Note: the PDK is modified. The flow below ran on IHP SG13G2 with a modified .lib file, in which the cells' delays, pin capacitances and power were randomly rescaled. The results are therefore not those of the original IHP SG13G2. The other PDK files (.lef, .gds, wire RC) are unchanged.

[src/rtl/fetch_unit.sv]
// fetch_unit: program counter and fetch control for the MIPS instruction ROM.
// Drives the ROM read address and stall strobe, applies decode redirects
// (with optional delay slot), tracks PC/validity of the word on the ROM
// output, and stops fetching on an illegal redirect target or halt request.
//
// Ports:
//   clock, reset      clock; synchronous active-high reset
//   stall             downstream stall (hold PC and ROM output word)
//   redirect          taken branch/jump this cycle
//   redirect_target   byte address of the redirect
//   halt_req          stop fetching (break/syscall)
//   rom_addr          ROM read address (PC register)
//   rom_stall         ROM stall strobe (only combinational output)
//   inst_pc           byte PC of the word on ROM data_out
//   inst_valid        ROM data_out holds a real, non-squashed instruction
//   fault, fault_addr sticky illegal-redirect flag and offending target
//   fetch_count       valid instructions delivered (wraps)
module fetch_unit #(
  parameter logic [31:0] RESET_PC   = 32'h0000_0000,
  parameter int unsigned ADDR_WIDTH = 8,
  parameter bit          DELAY_SLOT = 1'b1
) (
  input  logic        clock,
  input  logic        reset,
  input  logic        stall,
  input  logic        redirect,
  input  logic [31:0] redirect_target,
  input  logic        halt_req,
  output logic [31:0] rom_addr,
  output logic        rom_stall,
  output logic [31:0] inst_pc,
  output logic        inst_valid,
  output logic        fault,
  output logic [31:0] fault_addr,
  output logic [31:0] fetch_count
);

  typedef enum logic [1:0] {
    S_RUN,
    S_HALTED,
    S_FAULT
  } state_e;

  // Byte-address bits above the ROM range must all be zero.
  localparam int unsigned TOP_BIT = ADDR_WIDTH + 2;

  state_e      state_q, state_d;
  logic [31:0] pc_q, pc_d;
  logic [31:0] inst_pc_q, inst_pc_d;
  logic        inst_valid_q, inst_valid_d;
  logic        fault_q, fault_d;
  logic [31:0] fault_addr_q, fault_addr_d;
  logic [31:0] fetch_count_q, fetch_count_d;
  logic        target_legal;

  assign target_legal = (redirect_target[1:0] == 2'b00) &&
                        ((redirect_target >> TOP_BIT) == 32'd0);

  always_comb begin
    state_d       = state_q;
    pc_d          = pc_q;
    inst_pc_d     = inst_pc_q;
    inst_valid_d  = inst_valid_q;
    fault_d       = fault_q;
    fault_addr_d  = fault_addr_q;
    fetch_count_d = fetch_count_q;

    case (state_q)
      S_RUN: begin
        if (redirect) begin
          if (!target_legal) begin
            state_d      = S_FAULT;
            fault_d      = 1'b1;
            fault_addr_d = redirect_target;
            inst_valid_d = 1'b0;
          end else begin
            // Stall is overridden: the ROM reads the delay-slot word at pc_q.
            pc_d      = redirect_target;
            inst_pc_d = pc_q;
            if (halt_req) begin
              state_d      = S_HALTED;
              inst_valid_d = 1'b0;
            end else begin
              inst_valid_d = DELAY_SLOT;
              if (DELAY_SLOT) fetch_count_d = fetch_count_q + 32'd1;
            end
          end
        end else if (halt_req) begin
          state_d      = S_HALTED;
          inst_valid_d = 1'b0;
        end else if (!stall) begin
          pc_d          = pc_q + 32'd4;
          inst_pc_d     = pc_q;
          inst_valid_d  = 1'b1;
          fetch_count_d = fetch_count_q + 32'd1;
        end
      end
      default: begin
        inst_valid_d = 1'b0;
      end
    endcase
  end

  always_ff @(posedge clock) begin
    if (reset) begin
      state_q       <= S_RUN;
      pc_q          <= RESET_PC;
      inst_pc_q     <= '0;
      inst_valid_q  <= 1'b0;
      fault_q       <= 1'b0;
      fault_addr_q  <= '0;
      fetch_count_q <= '0;
    end else begin
      state_q       <= state_d;
      pc_q          <= pc_d;
      inst_pc_q     <= inst_pc_d;
      inst_valid_q  <= inst_valid_d;
      fault_q       <= fault_d;
      fault_addr_q  <= fault_addr_d;
      fetch_count_q <= fetch_count_d;
    end
  end

  assign rom_stall   = (state_q == S_RUN) ? (stall & ~redirect) : 1'b1;
  assign rom_addr    = pc_q;
  assign inst_pc     = inst_pc_q;
  assign inst_valid  = inst_valid_q;
  assign fault       = fault_q;
  assign fault_addr  = fault_addr_q;
  assign fetch_count = fetch_count_q;

endmodule

[config.mk]
export PLATFORM = ihp-sg13g2
export DESIGN_NAME = fetch_unit
export DESIGN_NICKNAME = d
export VERILOG_FILES = /design/src/rtl/fetch_unit.sv
export SDC_FILE = /design/constraint.sdc
export NUM_CORES = 1
export LEC_CHECK = 0
export BUFFER_PORTS_ARGS = -buffer_cell sg13g2_buf_4
export CAP_MARGIN = 20
export CORE_AREA = 25 25 233 236
export DETAILED_ROUTE_END_ITERATION = 12
export DIE_AREA = 0 0 258 261
export GPL_TIMING_DRIVEN = 0
export LIB_FILES = /design/modified/sg13g2_stdcell_typ_1p20V_25C.lib
export PLACE_DENSITY = 0.54
export SKIP_LAST_GASP = 1
export SLEW_MARGIN = 20
export SYNTH_ARGS = -nofsm -noshare
export SYNTH_HDL_FRONTEND = slang
export SYNTH_SLANG_ARGS = --single-unit
[constraint.sdc]
create_clock -name clock -period 1.4 [get_ports clock]
set_input_delay 0.28 -clock clock [delete_from_list [all_inputs] [get_ports clock]]
set_output_delay 0.28 -clock clock [all_outputs]
set_load 0.01 [all_outputs]
[ihp-sg13g2_excerpts/config.mk]
# Excerpt of ihp-sg13g2/config.mk
# A value set with ?= is a default, which the design's own settings replace.
export DONT_USE_CELLS += \
sg13g2_lgcp_1 \
sg13g2_sighold \
sg13g2_slgcp_1 \
sg13g2_dfrbp_2
export MIN_ROUTING_LAYER    ?= Metal2
export MAX_ROUTING_LAYER    ?= Metal5
[ihp-sg13g2_excerpts/tech.lef]
# Excerpt of ihp-sg13g2/lef/sg13g2_tech.lef
LAYER Metal2
  TYPE ROUTING ;
  DIRECTION VERTICAL ;
  PITCH 0.48 ;
  WIDTH 0.20 ;
END Metal2
LAYER Metal3
  TYPE ROUTING ;
  DIRECTION HORIZONTAL ;
  PITCH 0.42 ;
  WIDTH 0.20 ;
END Metal3
LAYER Metal4
  TYPE ROUTING ;
  DIRECTION VERTICAL ;
  PITCH 0.48 ;
  WIDTH 0.20 ;
END Metal4
LAYER Metal5
  TYPE ROUTING ;
  DIRECTION HORIZONTAL ;
  PITCH 0.42 ;
  WIDTH 0.20 ;
END Metal5
# Excerpt of ihp-sg13g2/lef/sg13g2_stdcell.lef
SITE CoreSite
  CLASS CORE ;
  SIZE 0.48 BY 3.78 ;
END CoreSite
[ihp-sg13g2_excerpts/setRC.tcl]
# Excerpt of ihp-sg13g2/setRC.tcl
# Resistance in kohm and capacitance in pF, per um of wire. Final timing uses extracted values instead.
set_layer_rc -layer Metal2 -resistance 2.53519E-03 -capacitance 1.69121E-04
set_layer_rc -layer Metal3 -resistance 1.54329E-03 -capacitance 1.82832E-04
set_layer_rc -layer Metal4 -resistance 6.31424E-04 -capacitance 1.66454E-04
set_layer_rc -layer Metal5 -resistance 6.84051E-04 -capacitance 8.57431E-05
set_wire_rc -signal -resistance 2.07259E-03 -capacitance 1.73072E-04
set_wire_rc -clock -resistance 2.48603E-03 -capacitance 1.44812E-04
[ihp-sg13g2_excerpts/modified/cells.lib]
/* Modified .lib (not the original IHP SG13G2 values) */
/* An excerpt, not the whole library; the values are the modified ones that the flow read. It holds,
   for a selection of cell families, the type with the most instances after synthesis of run 1. It
   also covers part of the worst setup path after layout of run 1. Delay tables are given for some
   arcs of that path, cut to the rows and columns near its slews and loads. Further tables are
   examples, with their first few index points only. Other cells, attributes and tables are omitted.
   */
/* /design/modified/sg13g2_stdcell_typ_1p20V_25C.lib (modified) */
library (sg13g2_stdcell_typ_1p20V_25C) {
  delay_model : table_lookup;
  capacitive_load_unit (1,pf);
  leakage_power_unit : "1pW";
  time_unit : "1ns";
  voltage_unit : "1V";
  nom_voltage : 1.2;
  power_lut_template (POWER_7x7ds1) {
    variable_1 : input_transition_time;
    variable_2 : total_output_net_capacitance;
  }
  lu_table_template (TIMING_DELAY_7x7ds1) {
    variable_1 : input_net_transition;
    variable_2 : total_output_net_capacitance;
  }
  power_lut_template (passive_POWER_7x1ds1) {
    variable_1 : input_transition_time;
  }
  cell (sg13g2_a21oi_1) {
    area : 9.072;
    cell_leakage_power : 140.807;
    pin (Y) {
      direction : "output";
      function : "!((A1*A2)+B1)";
      timing () {
        related_pin : "A1";
        timing_sense : negative_unate;
        timing_type : combinational;
        cell_fall (TIMING_DELAY_7x7ds1) {
          index_1 ("0.0186, 0.0966");
          index_2 ("0.001, 0.0234");
          values ( \
            "0.0311949, 0.106079", \
            "0.0542198, 0.139267" \
          );
        }
      }
      internal_power () {
        related_pin : "B1";
        rise_power (POWER_7x7ds1) {
          index_1 ("0.0186, 0.0966, 0.174");
          index_2 ("0.001, 0.0234, 0.039");
          values ( \
            "0.00222683, 0.00267113, 0.00263014", \
            "0.0021678, 0.00242401, 0.0024717", \
            "0.00232072, 0.002348, 0.00240708" \
          );
        }
      }
    }
    pin (A1) {
      direction : "input";
      capacitance : 0.00328517;
    }
    pin (A2) {
      direction : "input";
      capacitance : 0.00332394;
    }
    pin (B1) {
      direction : "input";
      capacitance : 0.00313734;
    }
  }
  cell (sg13g2_and2_1) {
    area : 9.072;
    cell_leakage_power : 165.132;
    pin (X) {
      direction : "output";
      function : "(A*B)";
      timing () {
        related_pin : "A";
        timing_sense : positive_unate;
        timing_type : combinational;
        cell_rise (TIMING_DELAY_7x7ds1) {
          index_1 ("0.0186, 0.0966");
          index_2 ("0.001, 0.0234, 0.039");
          values ( \
            "0.0583418, 0.118872, 0.157331", \
            "0.0866687, 0.148056, 0.186447" \
          );
        }
      }
    }
    pin (A) {
      direction : "input";
      capacitance : 0.00183064;
    }
    pin (B) {
      direction : "input";
      capacitance : 0.00182601;
    }
  }
  cell (sg13g2_buf_1) {
    area : 7.2576;
    cell_leakage_power : 71.7061;
    pin (X) {
      direction : "output";
      function : "A";
    }
    pin (A) {
      direction : "input";
      capacitance : 0.00233129;
    }
  }
  cell (sg13g2_buf_4) {
    area : 14.5152;
    pin (X) {
      direction : "output";
      function : "A";
      timing () {
        related_pin : "A";
        timing_sense : positive_unate;
        timing_type : combinational;
        cell_rise (TIMING_DELAY_7x7ds1) {
          index_1 ("0.0186, 0.0966");
          index_2 ("0.001, 0.0936");
          values ( \
            "0.0751145, 0.15526", \
            "0.119316, 0.200715" \
          );
        }
      }
    }
    pin (A) {
      direction : "input";
      capacitance : 0.00381321;
    }
  }
  cell (sg13g2_dfrbpq_1) {
    area : 48.9888;
    cell_leakage_power : 622.83;
    pin (Q) {
      direction : "output";
      function : "IQ";
      timing () {
        related_pin : "CLK";
        timing_sense : non_unate;
        timing_type : rising_edge;
        cell_rise (TIMING_DELAY_7x7ds1) {
          index_1 ("0.0186, 0.0966");
          index_2 ("0.0234, 0.039");
          values ( \
            "0.214909, 0.256926", \
            "0.251911, 0.29404" \
          );
        }
      }
    }
    pin (CLK) {
      direction : "input";
      capacitance : 0.00252041;
      internal_power () {
        rise_power (passive_POWER_7x1ds1) {
          index_1 ("0.0186, 0.0966, 0.174");
          values ( \
            "0.0135876, 0.0131124, 0.0131449" \
          );
        }
      }
    }
    pin (D) {
      direction : "input";
      capacitance : 0.00129185;
    }
    pin (RESET_B) {
      direction : "input";
      capacitance : 0.00462886;
    }
    ff (IQ,IQN) {
      clear : "RESET_B'";
      clocked_on : "CLK";
      next_state : "D";
    }
  }
  cell (sg13g2_inv_1) {
    area : 5.4432;
    cell_leakage_power : 67.4134;
    pin (Y) {
      direction : "output";
      function : "!(A)";
      timing () {
        related_pin : "A";
        timing_sense : negative_unate;
        timing_type : combinational;
        cell_rise (TIMING_DELAY_7x7ds1) {
          index_1 ("0.0186, 0.0966");
          index_2 ("0.001, 0.0234");
          values ( \
            "0.0125445, 0.0517871", \
            "0.0242984, 0.0777012" \
          );
        }
      }
    }
    pin (A) {
      direction : "input";
      capacitance : 0.0031542;
    }
  }
  cell (sg13g2_mux2_1) {
    area : 18.144;
    cell_leakage_power : 160.12;
    pin (X) {
      direction : "output";
      function : "(!S*A0)+(S*A1)";
      timing () {
        related_pin : "A0";
        timing_sense : positive_unate;
        timing_type : combinational;
        cell_rise (TIMING_DELAY_7x7ds1) {
          index_1 ("0.0186, 0.0966, 0.174");
          index_2 ("0.001, 0.0234, 0.039");
          values ( \
            "0.0536561, 0.101618, 0.131766", \
            "0.0777754, 0.125964, 0.156177", \
            "0.0941884, 0.142983, 0.173293" \
          );
        }
      }
    }
    pin (A0) {
      direction : "input";
      capacitance : 0.00269713;
    }
    pin (A1) {
      direction : "input";
      capacitance : 0.00279807;
    }
    pin (S) {
      direction : "input";
      capacitance : 0.0048988;
    }
  }
  cell (sg13g2_nand2_1) {
    area : 7.2576;
    cell_leakage_power : 48.7474;
    pin (Y) {
      direction : "output";
      function : "!(A*B)";
      internal_power () {
        related_pin : "B";
        rise_power (POWER_7x7ds1) {
          index_1 ("0.0186, 0.0966");
          index_2 ("0.001, 0.0234");
          values ( \
            "0.00163043, 0.00175375", \
            "0.00150292, 0.00163996" \
          );
        }
      }
    }
    pin (A) {
      direction : "input";
      capacitance : 0.00207787;
    }
    pin (B) {
      direction : "input";
      capacitance : 0.00214425;
    }
  }
  cell (sg13g2_nand4_1) {
    area : 10.8864;
    pin (Y) {
      direction : "output";
      function : "!(A*B*C*D)";
      timing () {
        related_pin : "B";
        timing_sense : negative_unate;
        timing_type : combinational;
        cell_fall (TIMING_DELAY_7x7ds1) {
          index_1 ("0.0966, 0.174, 0.3294");
          index_2 ("0.001, 0.0234, 0.039");
          values ( \
            "0.105844, 0.306535, 0.440533", \
            "0.125934, 0.339639, 0.474622", \
            "0.154963, 0.399843, 0.54046" \
          );
        }
      }
    }
    pin (A) {
      direction : "input";
      capacitance : 0.00206714;
    }
    pin (B) {
      direction : "input";
      capacitance : 0.00216744;
    }
    pin (C) {
      direction : "input";
      capacitance : 0.00218093;
    }
    pin (D) {
      direction : "input";
      capacitance : 0.00215952;
    }
  }
  cell (sg13g2_nor2_1) {
    area : 7.2576;
    cell_leakage_power : 55.5587;
    pin (Y) {
      direction : "output";
      function : "!(A+B)";
    }
    pin (A) {
      direction : "input";
      capacitance : 0.0026758;
    }
    pin (B) {
      direction : "input";
      capacitance : 0.00256877;
    }
  }
  cell (sg13g2_nor3_2) {
    area : 16.3296;
    pin (Y) {
      direction : "output";
      function : "!(A+B+C)";
      timing () {
        related_pin : "C";
        timing_sense : negative_unate;
        timing_type : combinational;
        cell_rise (TIMING_DELAY_7x7ds1) {
          index_1 ("0.0186, 0.0966");
          index_2 ("0.001, 0.0468, 0.078");
          values ( \
            "0.0407422, 0.223103, 0.343868", \
            "0.0611841, 0.248898, 0.370294" \
          );
        }
      }
    }
    pin (A) {
      direction : "input";
      capacitance : 0.00506853;
    }
    pin (B) {
      direction : "input";
      capacitance : 0.00506158;
    }
    pin (C) {
      direction : "input";
      capacitance : 0.00490323;
    }
  }
  cell (sg13g2_o21ai_1) {
    area : 9.072;
    cell_leakage_power : 117.775;
    pin (Y) {
      direction : "output";
      function : "!((A1+A2)*B1)";
      timing () {
        related_pin : "A2";
        timing_sense : negative_unate;
        timing_type : combinational;
        cell_rise (TIMING_DELAY_7x7ds1) {
          index_1 ("0.0186, 0.0966, 0.174");
          index_2 ("0.001, 0.0234, 0.039");
          values ( \
            "0.0356751, 0.131982, 0.197479", \
            "0.0536174, 0.153715, 0.219427", \
            "0.0662106, 0.174945, 0.240924" \
          );
        }
      }
    }
    pin (A1) {
      direction : "input";
      capacitance : 0.00340527;
    }
    pin (A2) {
      direction : "input";
      capacitance : 0.00337401;
    }
    pin (B1) {
      direction : "input";
      capacitance : 0.00324173;
    }
  }
  cell (sg13g2_or3_1) {
    area : 12.7008;
    cell_leakage_power : 80.4692;
    pin (X) {
      direction : "output";
      function : "(A+B+C)";
      timing () {
        related_pin : "A";
        timing_sense : positive_unate;
        timing_type : combinational;
        cell_rise (TIMING_DELAY_7x7ds1) {
          index_1 ("0.0186, 0.0966, 0.174");
          index_2 ("0.001, 0.0234");
          values ( \
            "0.0600375, 0.122943", \
            "0.0980611, 0.161334", \
            "0.123912, 0.1882" \
          );
        }
      }
    }
    pin (A) {
      direction : "input";
      capacitance : 0.0020235;
    }
    pin (B) {
      direction : "input";
      capacitance : 0.00197155;
    }
    pin (C) {
      direction : "input";
      capacitance : 0.0018744;
    }
  }
  cell (sg13g2_tiehi) {
    area : 7.2576;
    cell_leakage_power : 56.3241;
    pin (L_HI) {
      direction : "output";
      function : "1";
    }
  }
}
# results with the modified .lib
# Word level (Yosys, flattened, before mapping)
# Cells that the tools add are included.
dict set report classes {
  addsub 2
  n_mul 0
  div_mod_pow 0
  magnitude_cmp 0
  n_eq_ne 5
  n_shift 0
  n_mux 22
  n_bitwise 4
  n_reduce_logical 8
}
# operator n
set ops {}
lappend ops {{two-way mux 32 bit} 13}
lappend ops {{adder 32 x 1 -> 32 bit (second input constant)} 1}
lappend ops {{adder 32 x 3 -> 32 bit (second input constant)} 1}
lappend ops {{logical NOT 32 bit} 1}
lappend ops {{two-way mux 1 bit} 6}
lappend ops {{two-way mux 2 bit} 3}
lappend ops {{AND reduction 5 bit} 1}
lappend ops {{logical NOT 2 bit} 2}
lappend ops {{!= test 2 x 1 -> 1 bit (second input constant)} 2}
lappend ops {{!= test 2 bit (second input constant)} 2}
lappend ops {{AND reduction 4 bit} 1}
lappend ops {{!= test 3 x 1 -> 1 bit (second input constant)} 1}
lappend ops {{inverter 1 bit} 3}
lappend ops {{AND reduction 3 bit} 1}
lappend ops {{OR reduction 2 bit} 1}
lappend ops {{AND 1 bit} 1}
lappend ops {{logical AND 1 bit} 1}
dict set report totals {
  register_bits 132
  latchBits 0
  ram_bits 0
  rom_bits 0
  output_inout_bits 131
  wordCells 48
  memories 0
}

# Longest topological paths before layout
# Gate-level depths: netlist of run 1.
dict set report logic_depth {
  depth_word 4
  mapped_depth 9
  depth_no_buf 5
}

# Least setup slack after synthesis of run 1
# Ideal clock, no wire load.
dict set report synth_timing {
  path_type {reg-to-reg}
  from {register pc_q[2], in the netlist rom_addr[2]}
  to {register pc_q[31], in the netlist rom_addr[31]}
  setup_ns 0.116
  arrival_time_ns 1.132
  slack_ns 0.152
  stages_incl_launch_ff 9
  n_path_buf 3
  synth_period_minus_slack_ns 1.248
  path_cell_list {dfrbpq_1 -> buf_16 -> nand4_1 -> buf_4 -> nor3_2 -> nand4_1 -> buf_2 -> or4_1 -> nand3_1}
}
dict set report synth_between {
  elab_chain_len 4
}
# element line
set synth_rtl {}
lappend synth_rtl {{from (decl)} 48} ;# logic [31:0] pc_q, pc_d;
lappend synth_rtl {{from (signal assigned)} 115} ;# pc_q <= pc_d;
lappend synth_rtl {{adder 32 x 3 -> 32 bit} 92} ;# pc_d = pc_q + 32'd4;
lappend synth_rtl {{two-way mux 32 bit} 91} ;# end else if (!stall) begin
lappend synth_rtl {{two-way mux 32 bit} 88} ;# end else if (halt_req) begin
lappend synth_rtl {{two-way mux 32 bit} 70} ;# if (redirect) begin
# Every way passes these cells. The select of a mux whose other input is x is not followed.
# A chain may end at the register's enable or synchronous reset.

# Worst setup path in the final report of run 1
dict set report layout_timing {
  from {register fetch_count_q[3], in the netlist fetch_count[3]}
  to {register fetch_count_q[25], in the netlist fetch_count[25]}
}
dict set report layout_between {
  elab_chain_len 4
  elab_cells_between_ends 6
  classes_between {1 x add/sub; 5 x mux}
}
# element line
set layout_rtl {}
lappend layout_rtl {{from (decl)} 53} ;# logic [31:0] fetch_count_q, fetch_count_d;
lappend layout_rtl {{from (signal assigned)} 120} ;# fetch_count_q <= fetch_count_d;
lappend layout_rtl {{adder 32 x 1 -> 32 bit (*)} {85, 95}}
lappend layout_rtl {{two-way mux 32 bit (on tied branches)} {91, 80}}
lappend layout_rtl {{two-way mux 32 bit (on tied branches)} {88, 71}}
lappend layout_rtl {{two-way mux 32 bit (*)} 70}
# Every way passes the cells marked *; elsewhere a longest branch is shown, timed or not. The select of a mux whose other input is x is not followed.

# Cells and area after synthesis of run 1, for the excerpt's cell types
# cell_type n area_um2
set synth_cells_by_type {}
lappend synth_cells_by_type {nand2_1 154 1117.7}
lappend synth_cells_by_type {a21oi_1 134 1215.6}
lappend synth_cells_by_type {dfrbpq_1 132 6466.5}
lappend synth_cells_by_type {o21ai_1 63 571.5}
lappend synth_cells_by_type {nand4_1 39 424.6}
lappend synth_cells_by_type {buf_1 38 275.8}
lappend synth_cells_by_type {and2_1 28 254.0}
lappend synth_cells_by_type {nor2_1 26 188.7}
lappend synth_cells_by_type {or3_1 24 304.8}
lappend synth_cells_by_type {inv_1 23 125.2}
lappend synth_cells_by_type {buf_4 7 101.6}
lappend synth_cells_by_type {nor3_2 4 65.3}
lappend synth_cells_by_type {mux2_1 1 18.1}
lappend synth_cells_by_type {tiehi 1 7.3}
lappend synth_cells_by_type {{types not in the excerpt (20)} 140 1638.1}
lappend synth_cells_by_type {{all cells} 814 12774.9}

# Cell delays on the worst setup path of the routed design of run 1
# Loads are pin plus wire capacitance. Wire resistance can move a delay away from a plain table lookup.
dict set report layout_path_start {
  path_type {reg-to-reg}
  launch_clk_at_ns 0.3902
}
# cell_type pins edges wire_delay_in_ns in_slew_ns fanout load_cap_pF arc_delay_ns
set layout_path_arcs {}
lappend layout_path_arcs {dfrbpq_1 CLK->Q rise->rise 0.0000 0.0248 6 0.0250 0.2218}
lappend layout_path_arcs {nand4_1 B->Y rise->fall 0.0003 0.1040 2 0.0075 0.1663}
lappend layout_path_arcs {buf_1 A->X fall->fall 0.0000 0.1376 1 0.0061 0.1157}
lappend layout_path_arcs {nor3_2 C->Y fall->rise 0.0001 0.0339 2 0.0082 0.0735}
lappend layout_path_arcs {buf_2 A->X rise->rise 0.0001 0.0903 3 0.0255 0.1361}
lappend layout_path_arcs {buf_4 A->X rise->rise 0.0003 0.0667 8 0.0326 0.1298}
lappend layout_path_arcs {nand4_1 D->Y rise->fall 0.0002 0.0518 2 0.0079 0.1625}
lappend layout_path_arcs {buf_1 A->X fall->fall 0.0001 0.1446 1 0.0047 0.1137}
lappend layout_path_arcs {o21ai_1 A2->Y fall->rise 0.0000 0.0303 1 0.0048 0.0549}
lappend layout_path_arcs {a21oi_1 A1->Y rise->fall 0.0000 0.0573 1 0.0021 0.0464}
dict set report layout_capture {
  arrival_time_ns 1.6121
  required_ns 1.6774
  slack_ns 0.0653
}

# results with the modified .lib
==> reports/metrics.yaml, run 1 <==
skew_ns: 0.01739
syn_avg_cell_area_sq_um: 15.69
rsz0062_at_grt: "true"
area_growth_syn_to_layout_pct: 43.94
startpoint_type: "flop"
p_sw_mw: 1.799
insertion_delay_ns: 0.41
hp-class: "input port to flop"
reg2reg_setup_slack_ns: 0.07
cp_top_family: "buffers and inverters"
remaining_drc_errors: 0
cp.depth: 9
die-height_um: 261
drv_fanout: 1
dp_hpwl_um: 29590
num_tap_cells: 0
grt_antenna_before_repair: 0
path_buf_inv: 4
ys_types: 34
status: "finished, violations left"
fmax_mhz: 749.2
p_leak_nw: 1579
cts.path.max_buffers: 3
hold_viol: 0
slew_headroom_pct: 88.72
yosysWarningCount: 1
ctsHoldBuffers: 0
violations: "max-fanout violations"
vias: 7117
wl_per_cell_um: 29.90
grt-ovfl-total: 0
grt_max_degree: 17
whs_ns: 0.04641
cp-endpoint: "fetch_count[25]$_SDFFE_PP0P_"
cp_max_fo: 8
cpPeakStageDelay_ns: 0.22
tns_ns: 0
p_int_mw: 9.974
synth_seq_cells: 132
cts-buffers-inserted: 49
setup_violations: 0
critical_path.slowest_cell: "dfrbpq_1"
core_area_sq_um: 43110
power_frac_comb_pct: 4.8
design.die.area_sq_um: 67340
initial_utilization_pct: 29.63
final_nets: 1275
clk_pin_slew_ns: 0.03
rows: 55
r2r_end: "fetch_count[25]$_SDFFE_PP0P_"
cts_tree: "done"
r2r_cells: 9
routed_via_density: 5.740
syn_inst: 814
worst-setup-path-type: "flop to flop"
htree_num_levels: 5
p_per_area_nw_per_um2: 640.3
first_pass_iters: 4
timing.final.crit_share_pct: 95.34
pin_count: 168
drv_slew: 0
netlist_area_sq_um: 12780
drive_gt1_share_pct: 25.08
sw_frac_of_total_pct: 15.28
pwr-share-seq_pct: 54.7
pwr-share-clk_pct: 40.5
cp-startpoint: "fetch_count[3]$_SDFFE_PP0P_"
cp.arrival_ns: 1.61
io_buffers: 165
cts.sinks: 132
worst_ep_required_time_ns: 1.68
drtIter0Drc: 313
peakVddDrop_uv: 15910
worstPathCellList: "nand4_1 > buf_1 > nor3_2 > buf_2 > buf_4 > nand4_1 > buf_1 > o21ai_1 > a21oi_1"
cts_root_buffer: "buf_8"
timing.rr.start: "fetch_count[3]$_SDFFE_PP0P_"
antenna-diode-count: 0
cp-end-kind: "flop"
grt.total_usage_pct: 7.231
grt_pass1_vias: 7192
grt_pass1_wl_um: 53920
final.min_clock_period_ns: 1.335
wirelength_um: 37070
ys_seq_area_share_pct: 50.62
dieWidth_um: 258
worst_pin_slew_ns: 0.2829
max_cap_viol_count: 0
place.gp.congestion: 0.5628
antenna_left: 0
cells in the final DEF, fill, tap and decap left out, drive strengths merged, types with 4 or more instances in the layout:
cell | synthesis | final
nand2 | 155 | 155
dfrbpq | 132 | 132
nand3b | 5 | 5
nand4 | 39 | 39
nand2b | 4 | 4
tiehi | 1 | 132
and4 | 12 | 12
nand3 | 24 | 24
o21ai | 63 | 63
inv | 23 | 23
and3 | 10 | 10
nor4 | 12 | 12
buf | 74 | 369
a21o | 4 | 4
or3 | 24 | 24
and2 | 28 | 28
or4 | 5 | 5
or2 | 9 | 9
a21oi | 134 | 134
nor3 | 15 | 15
nor2 | 27 | 27
a22oi | 9 | 9
cells by family after synthesis:
logic type	after synthesis	synth area share, %
AO/OA/AOI/OAI	212	15.38
buffers and inverters	97	6.846
flip-flops	132	50.62
multiplexers	1	0.1420
other	1	0.05681
AND/OR/NAND/NOR	371	26.96
tightest hold or removal path: cells and delay by family:
kind / cells / cell delay [ns]
compound gates: 1 / 0.04
buf+inv: 1 / 0.06
simple gates: 1 / 0.04
state kept, by name (all words and copies together), names as in the netlist:
name / cells
inst_valid: 1
fault: 1
rom_addr: 32
inst_pc: 32
state_q: 2
fault_addr: 32
fetch_count: 32
layer usage:
layer	share of wire [%]	global-route usage [%]	wire [um]	vias to the layer above
Metal2	50	16.71	18590	3337
Metal4	1.8	0.03187	654	0
Metal5	0	0	0	-
Metal1	-	-	-	3673
Metal3	48	12.52	17820	107
area by class of cell:
cell class	count	area, sq um
Buffer	71	718.5
Inverter	23	125.2
Timing Repair Buffer	245	3092
Fill cell	2705	24720
Clock buffer	53	1540
Tie cell	132	958.0
Multi-Input combinational cell	584	5465
Sequential cell	132	6490
power groups by stage:
| stage | clock network [mW] | logic, mW | registers (mW) |
|---|---|---|---|
| 2_1_floorplan | 0 | 0.232 | 6.49 |
| 3_3_place_gp | 0 | 0.519 | 6.48 |
| 3_5_place_dp | 0 | 0.552 | 6.49 |
| 4_1_cts | 4.84 | 0.568 | 6.43 |
| 5_1_grt | 5.05 | 0.635 | 6.44 |
| 6_report | 4.77 | 0.569 | 6.44 |
worst min-delay path by stage:
stage / start / endpoint / slack [ns] / depth (start not counted)
floorplan: state_q[0]$_SDFFE_PP0P_ / state_q[0]$_SDFFE_PP0P_ / 0.25 / 2
global placement: fault$_SDFFE_PP0P_ / fault$_SDFFE_PP0P_ / 0.25 / 2
detailed placement: fault$_SDFFE_PP0P_ / fault$_SDFFE_PP0P_ / 0.26 / 2
CTS: redirect_target[21] / fault_addr[21]$_SDFFE_PP0P_ / 0.02 / 3
global route: redirect_target[29] / fault_addr[29]$_SDFFE_PP0P_ / 0.004 / 3
finish: redirect_target[29] / fault_addr[29]$_SDFFE_PP0P_ / 0.05 / 3
cells in the mapped netlist:
master	count	share of area, %
a21o_1	4	0.40
a21oi_1	134	9.5
a221oi_1	2	0.23
a22oi_1	9	0.76
and2_1	28	2.0
and3_1	10	0.99
and4_1	12	1.4
buf_1	38	2.2
buf_16	1	0.36
buf_2	23	1.6
buf_4	7	0.80
buf_8	5	0.92
dfrbpq_1	132	51
inv_1	23	0.98
mux2_1	1	0.14
nand2_1	154	8.7
nand2_2	1	0.085
nand2b_1	4	0.28
nand3_1	24	1.7
nand3b_1	5	0.50
nand4_1	39	3.3
nor2_1	26	1.5
nor2_2	1	0.085
nor2b_1	2	0.14
nor3_1	11	0.78
nor3_2	4	0.51
nor4_1	8	0.68
nor4_2	4	0.68
o21ai_1	63	4.5
or2_1	8	0.57
or2_2	1	0.085
or3_1	24	2.4
or4_1	5	0.57
tiehi	1	0.057
what timing repair did:
action	4_1_cts	5_1_grt
endpoints found under the hold margin	0	0
setup buffers	15	17
gates resized for setup	18	39
pin swaps	10	15
endpoints found under the setup margin	68	87
through the flow:
stage	power, mW	util, %	setup WS (ns)	instances	area [sq um]
2_1_floorplan	6.725	-	0.1522	945	13730
3_3_place_gp	7.004	37.39	-0.2529	1110	16120
3_5_place_dp	7.039	38.20	-0.5393	1158	16470
4_1_cts	11.84	42.20	-0.002124	1225	18190
5_1_grt	12.12	42.66	-0.01374	1240	18390
6_report	11.77	42.66	0.06526	1240	18390
(Power assumes the default switching activity.)
==> inputs of run 2 (changes only) <==
- clock period: 1.4 -> 1.55 ns (I/O delays scaled with it)
# results with the modified .lib
==> reports/metrics.yaml, run 2 (synthesis results as in run 1) <==
pwr-share-seq_pct: 54.7
power_frac_comb_pct: 4.8
area_growth_syn_to_layout_pct: 42.34
timing.rr.start: "rom_addr[2]$_SDFFE_PP0P_"
r2r_end: "rom_addr[24]$_SDFFE_PP0P_"
cp.arrival_ns: 1.13
rsz0062_at_grt: "false"
grt_pass1_vias: 7185
slew_headroom_pct: 88.72
worstPathCellList: "buf_1 > buf_2 > buf_4 > buf_8 > buf_8 > inv_1 > nand2_1 > nand2_1 > buf_4"
fmax_mhz: 694.2
layout_setup_ws_ns: 0.1095
cts_root_buffer: "buf_8"
pwr-share-clk_pct: 40.5
dieWidth_um: 258
total_power_mw: 10.63
dp_cells: 1158
cts-buffers-inserted: 49
cts.path.max_buffers: 3
num_tap_cells: 0
drv_slew: 0
hold_viol: 0
final.min_clock_period_ns: 1.441
cp-end-kind: "primary output"
p_sw_mw: 1.626
dp_slack_ns: -0.4193
skew_ns: 0.01627
core_area_sq_um: 43110
utilization_pct: 42.18
p_per_area_nw_per_um2: 584.5
timing.final.crit_share_pct: 92.94
hp-class: "input port to flop"
cts.sinks: 132
worst-setup-path-type: "input port to primary output"
antenna_left: 0
initial_utilization_pct: 29.63
routed_via_density: 5.730
drtIter0Drc: 331
min_from: "redirect_target[29]"
grt_max_degree: 17
clk_pin_slew_ns: 0.03
antenna-diode-count: 0
p_leak_nw: 1590
grt.total_usage_pct: 7.202
design.die.area_sq_um: 67340
die-height_um: 261
first_pass_iters: 4
cpPeakStageDelay_ns: 0.13
dp_hpwl_um: 29590
r2r_cells: 9
place.gp.congestion: 0.5628
wl_per_cell_um: 30.08
cp_top_family: "buffers and inverters"
sw_frac_of_total_pct: 15.30
worst_pin_slew_ns: 0.2828
cts_tree: "done"
worst_ep_required_time_ns: 1.24
violations: "max-fanout violations"
insertion_delay_ns: 0.41
max_cap_viol_count: 0
vias: 7014
p_int_mw: 9.001
pin_count: 168
grt_antenna_before_repair: 0
final_cell_mix: "buf_4, nand2_1, a21oi_1"
reg2reg_setup_slack_ns: 0.11
path_buf_inv: 7
drive_gt1_share_pct: 22.79
rows: 55
grt_pass1_wl_um: 53700
wirelength_um: 36820
fin_cells: 1224
remaining_drc_errors: 0
cp_max_fo: 8
peakVddDrop_uv: 14370
drv_fanout: 1
setup_violations: 0
startpoint_type: "input port"
io_buffers: 165
worstHoldEndpoint: "fault_addr[29]$_SDFFE_PP0P_"
status: "finished, violations left"
layout_commonest_cell: "buf_4"
grt-ovfl-total: 0
whs_path_depth: 3
ctsHoldBuffers: 0
htree_num_levels: 5
final_nets: 1259
critical_path.slowest_cell: "buf_4"
run 2: worst max path at each step:
stage / startpoint / depth (start not counted) / to / slack (ns)
floorplan: rom_addr[2]$_SDFFE_PP0P_ / 8 / rom_addr[31]$_SDFFE_PP0P_ / 0.30
global placement: redirect_target[28] / 9 / inst_pc[24]$_SDFFE_PP0P_ / -0.13
detailed placement: redirect_target[28] / 11 / inst_pc[25]$_SDFFE_PP0P_ / -0.42
CTS: rom_addr[2]$_SDFFE_PP0P_ / 9 / rom_addr[31]$_SDFFE_PP0P_ / 0.009
global route: rom_addr[2]$_SDFFE_PP0P_ / 9 / rom_addr[29]$_SDFFE_PP0P_ / 0.0007
finish: redirect / 9 / rom_stall / 0.11
run 2: power by group through the flow:
stage	Clock (mW)	Sequential [mW]	Combinational (mW)
6_report	4.31	5.81	0.508
5_1_grt	4.56	5.81	0.568
4_1_cts	4.37	5.81	0.507
3_5_place_dp	0	5.86	0.499
3_3_place_gp	0	5.86	0.469
2_1_floorplan	0	5.86	0.210
run 2: repair_timing:
item / 4_1_cts / 5_1_grt
hold endpoints to repair: 0 / 0
pin swaps: 4 / 7
resized for setup: 6 / 12
setup buffers: 9 / 5
setup endpoints to repair: 32 / 48
run 2: area by class of cell:
cell class	instances	area, sq um
plain buffers	73	758.4
clock buffers	53	1540
fillers	2711	24930
inverters	23	125.2
multi-input cells	584	5445
flip-flops and latches	132	6468
tie cells	132	958.0
repair buffers	227	2889
run 2: per-layer routing:
metal | GRT usage [%] | wire length [um]
Metal5 | 0 | 0
Metal4 | 0.03187 | 749
Metal3 | 12.49 | 17730
Metal2 | 16.61 | 18340
run 2: through the flow:
step / hold WS, ns / TNS [ns] / area, sq um
3_3_place_gp: 0.2536 / -10.07 / 16120
3_5_place_dp: 0.2613 / -26.62 / 16470
6_report: 0.07675 / 0 / 18180
5_1_grt: 0.03417 / 0 / 18180
4_1_cts: 0.04702 / 0 / 18100
2_1_floorplan: 0.2533 / 0 / 13730
run 2: worst register-to-register path, stage by stage, from the launching register on:
cell and delay (ns):
dfrbpq_2 0.20, buf_16 0.08, buf_2 0.12, nand4_1 0.12
buf_4 0.13, nor3_2 0.14, nand3_1 0.13, buf_1 0.17
or4_1 0.17, nand3_1 0.06
